### config.mk
export PLATFORM = ihp-sg13g2
export DESIGN_NAME = atto_output_arbiter
export DESIGN_NICKNAME = d
export VERILOG_FILES = /design/src/rtl/atto_output_arbiter.sv
export SDC_FILE = /design/constraint.sdc
export NUM_CORES = 1
export LEC_CHECK = 0
export BUFFER_PORTS_ARGS = -buffer_cell sg13g2_buf_2
export CAP_MARGIN = 20
export CORE_MARGIN = 18
export CORE_UTILIZATION = 30
export CTS_CLUSTER_DIAMETER = 60
export DETAILED_ROUTE_END_ITERATION = 16
export PLACE_DENSITY = 0.61
export SETUP_SLACK_MARGIN = 0.5
export SLEW_MARGIN = 40
export SYNTH_ARGS = -nofsm -noshare
export SYNTH_HDL_FRONTEND = slang
export SYNTH_SLANG_ARGS = --single-unit
export TNS_END_PERCENT = 1
### constraint.sdc
create_clock -name clka -period 1.2 [get_ports clka]
set_input_delay 0.18 -clock clka [delete_from_list [all_inputs] [get_ports clka]]
set_output_delay 0.18 -clock clka [all_outputs]
set_load 0.01 [all_outputs]
### src/rtl/atto_output_arbiter.sv
`default_nettype none
// +----------------------------------------------------------------------------+
// | Module      : atto_output_arbiter                                          |
// | Description : Per-output-port arbiter for the atto router. Shares one      |
// |               output channel between north, east and PE requesters, one    |
// |               single-flit packet per grant. Tracks downstream credits.     |
// | Build macro : ATTO_ARB_FIXED_PRIO_EN - fixed priority N > E > PE instead   |
// |               of round-robin (no rr pointer; PE can starve).               |
// | Ports       : clka/rsta           clock / async active-high reset          |
// |               req_din[2:0]        requests [0] N, [1] E, [2] PE            |
// |               credit_return_din   one downstream credit returned           |
// |               grant_dout/ack_dout registered one-hot grant / ack           |
// |               xbar_sel_dout       0 N, 1 E, 2 PE, 3 none                   |
// |               out_valid_dout      output flit valid                        |
// |               credits_dout        current credit count                     |
// |               stall_dout          waiting for credits                      |
// |               credit_err_dout     sticky credit overflow flag              |
// | Revision    : 1.0 - initial release                                        |
// +----------------------------------------------------------------------------+
module atto_output_arbiter #(
  parameter int CREDITS = 4,
  parameter int CNT_W   = 3
) (
  input  logic             clka,
  input  logic             rsta,
  input  logic [2:0]       req_din,
  input  logic             credit_return_din,
  output logic [2:0]       grant_dout,
  output logic [2:0]       ack_dout,
  output logic [1:0]       xbar_sel_dout,
  output logic             out_valid_dout,
  output logic [CNT_W-1:0] credits_dout,
  output logic             stall_dout,
  output logic             credit_err_dout
);

  localparam logic [CNT_W-1:0] c_credit_max = CNT_W'(CREDITS);
  localparam logic [1:0]       c_sel_none   = 2'd3;

  typedef enum logic [1:0] {
    S_IDLE  = 2'd0,
    S_GRANT = 2'd1,
    S_STALL = 2'd2
  } state_t;

  state_t           r_state;
  state_t           w_next;
  logic [2:0]       r_grant;
  logic [1:0]       r_xbar_sel;
  logic             r_out_valid;
  logic [CNT_W-1:0] r_credits;
  logic             r_stall;
  logic             r_credit_err;

  logic [2:0]       w_eff;
  logic             w_eff_any;
  logic             w_cred_zero;
  logic             w_do_grant;
  logic [1:0]       w_pick_idx;
  logic [2:0]       w_pick_oh;

  // The requester granted last cycle still shows its request this cycle;
  // masking it with the current grant avoids a double grant.
  assign w_eff       = req_din & ~r_grant;
  assign w_eff_any   = |w_eff;
  assign w_cred_zero = (r_credits == '0);
  assign w_pick_oh   = 3'b001 << w_pick_idx;

`ifdef ATTO_ARB_FIXED_PRIO_EN
  always_comb begin
    w_pick_idx = 2'd0;
    if (w_eff[0])      w_pick_idx = 2'd0;
    else if (w_eff[1]) w_pick_idx = 2'd1;
    else if (w_eff[2]) w_pick_idx = 2'd2;
  end
`else
  logic [1:0] r_rr_ptr;
  logic [2:0] w_cand;
  logic       w_found;

  // Search starts at the rr pointer and wraps N -> E -> PE.
  always_comb begin
    w_pick_idx = 2'd0;
    w_found    = 1'b0;
    w_cand     = 3'd0;
    for (int k = 0; k < 3; k++) begin
      w_cand = {1'b0, r_rr_ptr} + 3'(k);
      if (w_cand >= 3'd3) w_cand = w_cand - 3'd3;
      if (!w_found && w_eff[w_cand[1:0]]) begin
        w_found    = 1'b1;
        w_pick_idx = w_cand[1:0];
      end
    end
  end

  always_ff @(posedge clka or posedge rsta) begin
    if (rsta) begin
      r_rr_ptr <= 2'd0;
    end else if (w_do_grant) begin
      r_rr_ptr <= (w_pick_idx == 2'd2) ? 2'd0 : w_pick_idx + 2'd1;
    end
  end
`endif

  // In STALL an empty credit count dominates, even if the request went away.
  always_comb begin
    w_next = S_IDLE;
    case (r_state)
      S_STALL: begin
        if (w_cred_zero)    w_next = S_STALL;
        else if (w_eff_any) w_next = S_GRANT;
        else                w_next = S_IDLE;
      end
      default: begin
        if (!w_eff_any)       w_next = S_IDLE;
        else if (!w_cred_zero) w_next = S_GRANT;
        else                  w_next = S_STALL;
      end
    endcase
  end

  assign w_do_grant = (w_next == S_GRANT);

  always_ff @(posedge clka or posedge rsta) begin
    if (rsta) begin
      r_state      <= S_IDLE;
      r_grant      <= 3'b000;
      r_xbar_sel   <= c_sel_none;
      r_out_valid  <= 1'b0;
      r_credits    <= c_credit_max;
      r_stall      <= 1'b0;
      r_credit_err <= 1'b0;
    end else begin
      r_state     <= w_next;
      r_grant     <= w_do_grant ? w_pick_oh : 3'b000;
      r_xbar_sel  <= w_do_grant ? w_pick_idx : c_sel_none;
      r_out_valid <= w_do_grant;
      r_stall     <= (w_next == S_STALL);
      // A grant and a return in the same cycle cancel out.
      case ({w_do_grant, credit_return_din})
        2'b10: r_credits <= r_credits - 1'b1;
        2'b01: begin
          if (r_credits == c_credit_max) r_credit_err <= 1'b1;
          else                           r_credits    <= r_credits + 1'b1;
        end
        default: ;
      endcase
    end
  end

  assign grant_dout      = r_grant;
  assign ack_dout        = r_grant;
  assign xbar_sel_dout   = r_xbar_sel;
  assign out_valid_dout  = r_out_valid;
  assign credits_dout    = r_credits;
  assign stall_dout      = r_stall;
  assign credit_err_dout = r_credit_err;

endmodule
`default_nettype wire

==> metrics.md, run 1 <==
| Metric | Value |
|---|---|
| GP Congestion | `around 0.48` |
| Metal4 routed WL | `roughly 140 um` |
| Seq/Total Area, Yosys | `around half` |
| CTS tree | `done` |
| Root Buffer | `buf_2` |
| TNS Setup | `0 ns` |
| Routed len/inst | `between 20 and 25 um` |
| Grt Metal4 use | `0%` |
| Unique masters post-synth | `26` |
| Die X-Extent | `about 100 um` |
| Yosys top cell area share | `approximately half` |
| Worst slew pin tran | `between 0.2 and 0.25 ns` |
| P per Cell Area | `approximately 1100 nW/um^2` |
| RSZ-0062 raised after global routing | `yes` |
| Clock buffer count from CTS | `3` |
| Pins Over Slew Limit | `0` |
| Hold Fails Final Rpt | `0` |
| Finished Cell Area | `about 1500 sq um` |
| Clk slew on worst S/H paths | `0.08 ns` |
| Remaining Overflow, GRT | `0` |
| Drt first pass iters | `4` |
| Metal3 wire len | `around 1200 um` |
| Die area | `around 10,000 sq um` |
| DR vias | `637` |
| Final period util | `78.3%` |
| Mean post-synth cell area | `16.9 sq um` |
| Critical Path Sink Type | `register` |
| Yosys warnings | `1` |
| Final HPWL DP | `between 1500 and 2000 um` |
| I/O pins | `20` |
| H-tree levels | `1` |
| Initial Util | `32.5%` |
| Initial antenna violation count | `0` |
| Synth-to-Final Area Change | `21.8%` |
| Placed cell area | `1410 sq um` |
| #FFs+latches synth | `13` |
| Setup CP Type | `reg -> reg` |
| Status | `completed` |
| Ant diodes | `0` |
| Vias/cell | `about 5.9` |
| Area leader, netlist | `dfrbpq_1` |
| Max IR drop VDD | `~5300 uV` |
| Routed WL | `2560 um` |
| Worst Hold Depth | `4` |
| Gr busiest metal | `Metal2` |
| Synth area leaders | `dfrbpq_1, mux2_1, a221oi_1, inv_1, nand2b_2` |
| Metal2 GRT Util | `8.93%` |
| Largest net degree at the start of global routing | `9` |
| Metal3 Usage GRT | `between 5 and 6%` |
| Clock sink total | `13` |
| Core area | `3890 sq um` |
| Worst path required time | `roughly 1.3 ns` |
| DRT iter0 DRCs | `44` |
| CP Data Arrival Time | `1.01 ns` |
| Post-Syn Instances | `between 70 and 80` |
| Hold Path Class | `in -> reg` |
| Mapped cell area | `about 1300 sq um` |
| Nets | `about 120` |
| Max_cap viols | `0` |
| Tmin final | `0.939 ns` |
| Total power | `1650 uW` |
| Hold_buf cts | `0` |
| First-pass GRT wire length | `between 4000 and 5000 um` |
| Startpoint types | `register` |
| Clock Path Buffers | `2` |
| Clk Latency, worst-skew pair | `roughly 0.18 ns` |
| Die Ht | `~100 um` |
| Total GRT Usage | `between 3 and 4%` |
| Vias in the first global route | `617` |
| R2R cell count | `6` |
| Pleak | `0.151 uW` |
| Crit path max fanout | `6` |
| Pins over their fanout limit | `0` |
| Post-DRT Antenna Nets | `0` |
| Std-Cell Rows | `16` |
| IO buf count | `19` |
| Share of post-route cells with drive strength above 1 | `33.3%` |
| Final setup fails | `0` |
| Max Clock Skew | `around 0.0083 ns` |
| Fmax | `~1.1 GHz` |
| Mapped Nets | `81` |
| Wl on Metal2 | `around 1300 um` |
| Tap cells | `0` |
| Slew headroom | `around 90%` |
| DRC Markers | `0` |
## layer usage
metal   vias up  share of wire [%]
Metal2      282                 49
Metal1      329                  -
Metal4        0                5.5
Metal3       26                 45
Metal5        -                  0
## registers in the layout (all words and copies together) (netlist names)
signal           flops
xbar_sel_dout        2
credit_err_dout      1
r_state              1
credits_dout         3
r_rr_ptr             2
ack_dout             3
stall_dout           1
## power by group
part / total, uW / switching (uW) / internal, uW
Combinational: 585 / 305 / 280
Clock: 145 / 91.6 / 52.9
Sequential: 918 / 89.2 / 829
Total: 1650 / 486 / 1160
## synthesized netlist by cell type, drive strengths merged
cell type,number
or2,1
xnor2,1
nor2,5
a21o,2
nor2b,3
a221oi,3
nand2,6
xor2,1
nor4,3
buf,5
or3,1
and2,3
nand3,3
dfrbpq,13
mux2,3
nor3,1
a22oi,3
o21ai,2
a21oi,4
nand2b,3
inv,9
## what timing repair did
action                     4_1_cts  5_1_grt
pin swaps                        2        5
setup endpoints to repair       16       20
setup buffers                   10        3
hold endpoints to repair         0        0
gates resized for setup          1        1
## metrics by stage
stage	hold slack [ns]	util [%]	worst slack, ns	instances
2_1_floorplan	0.306	-	0.383	75
3_3_place_gp	0.297	36.2	0.233	91
3_5_place_dp	0.297	36.2	0.138	91
4_1_cts	0.301	39.0	0.298	105
5_1_grt	0.307	39.6	0.209	108
6_report	0.300	39.6	0.261	108
## critical path, cell delays in order (launching register included)
cell and delay, ns:
dfrbpq_2 0.22, nand2b_2 0.09, nand3_1 0.11, buf_2 0.13, buf_1 0.08, a21o_1 0.10, mux2_1 0.11
## path summary, 6_finish.rpt
check | from | end | slack (ns)
min in group asynchronous | rsta | stall_dout | 0.36
setup / recovery | ack_dout[2] | credits_dout[1] | 0.26
setup reg to reg | ack_dout[2] | credits_dout[1] | 0.26
max in group asynchronous | rsta | r_rr_ptr[0] | 0.65
hold reg to reg | credit_err_dout | credit_err_dout | 0.32
hold / removal | credit_return_din | credit_err_dout | 0.30
## kinds of logic after synthesis
| family | synth area share, % |
|---|---|
| flip-flops | 50.4 |
| buffers and inverters | 8.04 |
| XOR/XNOR | 2.30 |
| AO/OA/AOI/OAI | 12.3 |
| AND/OR/NAND/NOR | 22.7 |
| multiplexers | 4.30 |
## placed cells by master, fill, tap and decap left out
master	instances
nor2_1	5
nor2b_1	2
nand3_1	3
nand2_1	5
nor4_2	1
dfrbpq_1	9
dfrbpq_2	4
and2_1	3
a21oi_1	4
or2_1	1
nor2b_2	1
xor2_1	1
nor3_1	1
inv_1	9
nand2b_2	3
buf_2	25
or3_1	1
buf_1	12
mux2_1	3
a21o_1	2
nand2_2	1
a221oi_1	3
xnor2_1	1
a22oi_1	3
o21ai_1	2
inv_2	1
nor4_1	2
## cell type report
type	instances	area [sq um]
Timing Repair Buffer	34	287
Fill cell	263	2350
Sequential cell	13	644
Clock inverter	1	5.44
Multi-Input combinational cell	48	526
Clock buffer	3	27.2
Inverter	9	50.8
No activity file was read; power rests on OpenSTA's default activity.
==> inputs of run 2 (changes only) <==
Clock period 1.2 ns to 0.91 ns, I/O delays scaled along.
==> run 2 against run 1 <==
The run now ends with negative setup slack unresolved. Flip-flop and latch count stayed put. Maximum frequency is 3.1% lower. Largest cell class unchanged. Sequential power is 31% higher. Non-clock buffer count is 1 higher. Clock power is 30% higher. Count of clock-buffer cells in the layout stayed put. Combinational power is 47% higher. Highest routed layer unchanged. Global-route usage is 0.18 points lower. Via count is 5.0% lower.
==> metrics.md, run 2 (synthesized netlist as in run 1, its figures left out) <==
| Metric | Value |
|---|---|
| Pleak | `0.149 uW (-1.3%)` |
| Slew headroom | `92.2% (+0.60 points)` |
| Root Buffer | `buf_2` |
| Hold Fails Final Rpt | `0 (unchanged)` |
| Placed cell area | `1470 sq um (+4.5%)` |
| Share of post-route cells with drive strength above 1 | `37.6% (+4.3 points)` |
| GP Congestion | `0.478 (-1.1%)` |
| Fmax | `1.03 GHz (-3.1%)` |
| Critical Path Sink Type | `register` |
| Hold_ws | `0.271 ns (-0.0287 ns)` |
| Vias/cell | `5.55 (-5.9%)` |
| P per Cell Area | `1410 nW/um^2 (+32%)` |
| Finished Cell Area | `1590 sq um (+3.5%)` |
| DRT iter0 DRCs | `32 (-27%)` |
| Clk Latency, worst-skew pair | `0.18 ns (about the same)` |
| Max IR drop VDD | `7080 uV (+32%)` |
| Drt first pass iters | `3 (-1)` |
| Routed len/inst | `21.9 um (-7.5%)` |
| Pins over their fanout limit | `0 (unchanged)` |
| Max_cap viols | `0 (unchanged)` |
| Worst path required time | `0.97 ns (-0.30 ns)` |
| Total power | `2250 uW (+37%)` |
| Nets | `116 (+0.87%)` |
| Routed WL | `2390 um (-6.7%)` |
| Clk slew on worst S/H paths | `0.08 ns (about the same)` |
| Crit path cell chain | `nand2b_2, nand3_1, buf_4, buf_1, xnor2_1, mux2_1` |
| H-tree levels | `1 (unchanged)` |
| Post-DRT Antenna Nets | `0 (unchanged)` |
| Most common cell after layout, fill and taps aside | `buf_2` |
| Crit path max-delay family | `simple AND/OR/NAND/NOR gates` |
| Ant diodes | `0 (unchanged)` |
| IO buf count | `19 (unchanged)` |
| Total GRT Usage | `3.40% (-0.18 points)` |
| Hold_buf cts | `0 (unchanged)` |
| Crit-path max cell delay | `0.22 ns (about the same)` |
| Commonest cells after routing, fill and taps aside | `buf_2, buf_1, inv_1` |
| Clock sink total | `13 (unchanged)` |
| Die Ht | `101 um (unchanged)` |
| Fin util | `41.0% (+1.4 points)` |
| Tap cells | `0 (unchanged)` |
| Largest net degree at the start of global routing | `9 (unchanged)` |
| Final period util | `107% (+28 points)` |
| Initial Util | `32.5% (unchanged)` |
| Hold Path Class | `in -> reg` |
| DR vias | `605 (-5.0%)` |
| Buf/Inv on CP | `2 (unchanged)` |
| Setup CP Type | `reg -> reg` |
| TNS Setup | `-0.109 ns (-0.109 ns)` |
| CP Data Arrival Time | `1.03 ns (+0.02 ns)` |
| Crit path max fanout | `5 (-1)` |
| I/O pins | `20 (unchanged)` |
| RSZ-0062 raised after global routing | `yes` |
| Std-Cell Rows | `16 (unchanged)` |
| Remaining Overflow, GRT | `0 (unchanged)` |
| Fill cells | `263 (unchanged)` |
| Status | `finished, violations left` |
| Clock buffer count from CTS | `3 (unchanged)` |
| Max Clock Skew | `0.0106 ns (+0.00223 ns)` |
| Final worst slack | `-0.0596 ns (-0.320 ns)` |
| Vias in the first global route | `653 (+5.8%)` |
| Tmin final | `0.970 ns (+0.0305 ns)` |
| Final setup fails | `4 (+4)` |
| Die area | `10,200 sq um (unchanged)` |
| Pins Over Slew Limit | `0 (unchanged)` |
| Die X-Extent | `101 um (unchanged)` |
| Synth-to-Final Area Change | `26.1%` |
| Violated checks | `negative setup slack` |
| Clock Path Buffers | `2 (unchanged)` |
| Slowest-stage cell, CP | `dfrbpq_2` |
| First-pass GRT wire length | `3940 um (-1.8%)` |
| Core area | `3890 sq um (unchanged)` |
| Worst slew pin tran | `0.195 ns (-0.0152 ns)` |
| Final HPWL DP | `1890 um (+3.8%)` |
| Startpoint types | `register` |
| CTS tree | `done` |
| Initial antenna violation count | `0 (unchanged)` |
| DRC Markers | `0 (unchanged)` |
## run 2: path summary, 6_finish.rpt
| check | start | cells past startpoint | to | slack [ns] |
|---|---|---|---|---|
| max | ack_dout[0] | 6 | credits_dout[0] | -0.06 |
| min | credit_return_din | 4 | credit_err_dout | 0.27 |
| max reg2reg | ack_dout[0] | 6 | credits_dout[0] | -0.06 |
| min reg2reg | stall_dout | 2 | stall_dout | 0.32 |
| max in group asynchronous | rsta | 3 | credit_err_dout | 0.57 |
| min in group asynchronous | rsta | 3 | ack_dout[2] | 0.30 |
## run 2: worst reg2reg max path, delay by kind of cell, from the launching register on
family                 cells  stage delay (ns)
flip-flops                 1             0.22
AND/OR/NAND/NOR            2             0.24
multiplexers               1             0.11
XOR/XNOR                   1             0.09
buffers and inverters      2             0.20
## run 2: timing repair
action,CTS,global route
hold endpoints to repair,0,0
setup buffers,3,3
pin swaps,4,2
resized for setup,2,8
setup endpoints to repair,31,29
## run 2: area by class of cell
cell class              instances  area (sq um)  share of cell area, %
clock buffers                   3          27.2                   1.71
clock inverters                 1          5.44                  0.341
multi-input cells              48           532                   33.3
repair buffers                 35           332                   20.8
flip-flops and latches         13           648                   40.6
inverters                       9          50.8                   3.19
## run 2: where the power goes
group | internal, uW | switching, uW
combinational | 443 | 418
sequential | 1100 | 107
clock | 69.8 | 118
## run 2: layer usage
layer	vias to the layer above	routed length [um]	GRT usage, %
Metal5	-	0	0
Metal4	0	14	0
Metal3	4	1180	5.98
Metal2	273	1190	7.85
Metal1	328	-	-
## run 2: stage by stage
| stage | std cells | setup WS (ns) |
|---|---|---|
| after floorplan | 75 | 0.0926 |
| after global placement | 99 | -0.0186 |
| after detailed placement | 99 | -0.0276 |
| after CTS | 106 | -0.0482 |
| after global routing | 109 | -0.129 |
| final | 109 | -0.0596 |
==> inputs of run 3 (changes only) <==
Settings changed: PLACE_DENSITY 0.61 to 0.63, SKIP_LAST_GASP from default to 1.
Clock period 0.91 ns to 0.88 ns, I/O delays scaled along.
==> run 3 against run 2 <==
The run still ends with negative setup slack unresolved. Power increased by 1.9%. Routed wire length decreased by 0.25%. Critical path depth increased by 1. Global-route usage increased by 0.18 points. Sequential share of layout area decreased by 1.1 points. Clock power increased by 4%. Cell count increased by 3.7%. Utilization increased by 0.84 points. Non-clock buffer count increased by 4. Critical endpoint is now ack_dout[1]. Clock skew increased by 0.0039 ns. Maximum frequency increased by 7.1%.
==> metrics.md, run 3 (synthesized netlist as in run 1, its figures left out) <==
| Metric | Value |
|---|---|
| Hold Fails Final Rpt | `0 (unchanged)` |
| Final HPWL DP | `1910 um (+0.70%)` |
| Highest metal used | `Metal4` |
| Max_cap viols | `0 (unchanged)` |
| Clk Latency, worst-skew pair | `0.18 ns (about the same)` |
| Nets | `120 (+3.4%)` |
| Worst slew pin tran | `0.189 ns (-0.00554 ns)` |
| Crit path max fanout | `7 (+2)` |
| Violated checks | `negative setup slack` |
| Worst path required time | `0.95 ns (-0.02 ns)` |
| Fill cells | `252 (-4.2%)` |
| Clock Path Buffers | `2 (unchanged)` |
| RSZ-0062 raised after global routing | `yes` |
| Crit path max-delay family | `simple AND/OR/NAND/NOR gates` |
| Vias/cell | `5.50 (-0.83%)` |
| Metal4 routed WL | `33 um (+140%)` |
| Die X-Extent | `101 um (unchanged)` |
| Setup CP Type | `reg -> reg` |
| Final worst slack | `-0.0253 ns (+0.0343 ns)` |
| Crit-path max cell delay | `0.21 ns (about the same)` |
| Clk slew on worst S/H paths | `0.08 ns (about the same)` |
| Placed Cells | `103 (+4.0%)` |
| Crit path cell chain | `nand2b_2, nand3_1, buf_4, buf_8, nand2_2, inv_2, and2_1` |
| Multi-input gate area | `526 sq um (-1.0%)` |
| Total power | `2300 uW (+1.9%)` |
| Core area | `3890 sq um (unchanged)` |
| Metal3 wire len | `1110 um (-5.7%)` |
| Largest net degree at the start of global routing | `9 (unchanged)` |
| FF/Latch Area | `642 sq um (-0.84%)` |
| CP Data Arrival Time | `0.98 ns (-0.05 ns)` |
| Routed WL | `2380 um (-0.25%)` |
| Routed len/inst | `21.1 um (-3.8%)` |
| Fmax | `1.10 GHz (+7.1%)` |
| GP Congestion | `0.482 (+0.94%)` |
| Commonest cells after routing, fill and taps aside | `buf_2, buf_1, dfrbpq_1` |
| Fin util | `41.8% (+0.84 points)` |
| First-pass GRT wire length | `4100 um (+4.0%)` |
| Die area | `10,200 sq um (unchanged)` |
| Max Clock Skew | `0.0145 ns (+0.00391 ns)` |
| IO buf count | `19 (unchanged)` |
| Hold Path Class | `in -> reg` |
| Slowest-stage cell, CP | `dfrbpq_2` |
| Clock sink total | `13 (unchanged)` |
| DR vias | `622 (+2.8%)` |
| Most common cell after layout, fill and taps aside | `buf_2` |
| Pins over their fanout limit | `0 (unchanged)` |
| Remaining Overflow, GRT | `0 (unchanged)` |
| Total GRT Usage | `3.58% (+0.18 points)` |
| DRT iter0 DRCs | `28 (-13%)` |
| Std-Cell Rows | `16 (unchanged)` |
| I/O pins | `20 (unchanged)` |
| P per Cell Area | `1410 nW/um^2 (-0.11%)` |
| Count of non-filler cells in the finished layout | `113 (+3.7%)` |
| Slew headroom | `92.4% (+0.22 points)` |
| Synth-to-Final Area Change | `28.7%` |
| Final setup fails | `6 (+2)` |
| Status | `finished, violations left` |
| Hold_ws | `0.253 ns (-0.0182 ns)` |
| Final period util | `103% (-3.7 points)` |
| Die Ht | `101 um (unchanged)` |
| Critical Path Sink Type | `register` |
| Startpoint types | `register` |
| Pleak | `0.148 uW (-0.41%)` |
| Post-DRT Antenna Nets | `0 (unchanged)` |
| Initial Util | `32.5% (unchanged)` |
| Buf/Inv on CP | `3 (+1)` |
| CTS tree | `done` |
| Tap cells | `0 (unchanged)` |
| Share of post-route cells with drive strength above 1 | `32.7% (-4.9 points)` |
| Vias in the first global route | `668 (+2.3%)` |
| Root Buffer | `buf_2` |
| Tmin final | `0.905 ns (-0.0643 ns)` |
| DRC Markers | `0 (unchanged)` |
| Wl on Metal2 | `1240 um (+3.5%)` |
| Max IR drop VDD | `13,100 uV (+85%)` |
| Clock buffer count from CTS | `3 (unchanged)` |
| Pins Over Slew Limit | `0 (unchanged)` |
| Worst R2R Setup Slack | `-0.03 ns (+0.03 ns)` |
| Drt first pass iters | `4 (+1)` |
| H-tree levels | `1 (unchanged)` |
| Initial antenna violation count | `0 (unchanged)` |
| Ant diodes | `0 (unchanged)` |
==> run 3: cell count changes in the layout (fill, tap and decap cells not counted), sizes merged <==
cell and change:
buf +4
==> run 3: where the power goes <==
group	internal, uW	switching, uW	total (uW)
clock network	72.2	124	196
logic	439	446	885
registers	1130	90.4	1220
total	1640	661	2300
==> run 3: worst reg2reg max path: stages, from the launching register on <==
cell and delay (ns):
dfrbpq_2 0.21, nand2b_2 0.10, nand3_1 0.05, buf_4 0.11, buf_8 0.07, nand2_2 0.08, inv_2 0.06, and2_1 0.10
==> run 3: path summary, 6_finish.rpt <==
kind	startpoint	end	cells after the start
min in group asynchronous	rsta	ack_dout[0]	2
max reg2reg	ack_dout[1]	ack_dout[1]	7
min	credit_return_din	credit_err_dout	4
max in group asynchronous	rsta	xbar_sel_dout[1]	3
max	ack_dout[1]	ack_dout[1]	7
min reg2reg	credit_err_dout	credit_err_dout	1
==> run 3: final cells by class <==
cell class              instances  area share (%)
repair buffers                 39            23.1
clock buffers                   3            1.67
flip-flops and latches         13            39.5
clock inverters                 1           0.334
inverters                       9            3.12
multi-input cells              48            32.3
==> run 3: through the flow <==
stage	TNS, ns	cell area [sq um]	setup slack, ns
5_1_grt	-0.583	1630	-0.0808
2_1_floorplan	0	1270	0.0626
6_report	-0.0946	1630	-0.0253
4_1_cts	-0.0427	1590	-0.0180
3_5_place_dp	-0.0562	1520	-0.0250
3_3_place_gp	-0.0143	1520	-0.0106
==> run 3: what timing repair did <==
| item | CTS | global route |
|---|---|---|
| setup endpoints to repair | 35 | 35 |
| endpoints found under the hold margin | 0 | 0 |
| setup buffers | 3 | 3 |
| resized for setup | 2 | 2 |
| hold buffers | 0 | 0 |
| pin swaps | 2 | 4 |
==> run 3: routing by layer <==
metal / global-route usage (%) / vias up
Metal1: - / 338
Metal2: 8.46 / 274
Metal3: 6.15 / 10
Metal4: 0 / 0
Metal5: 0 / -
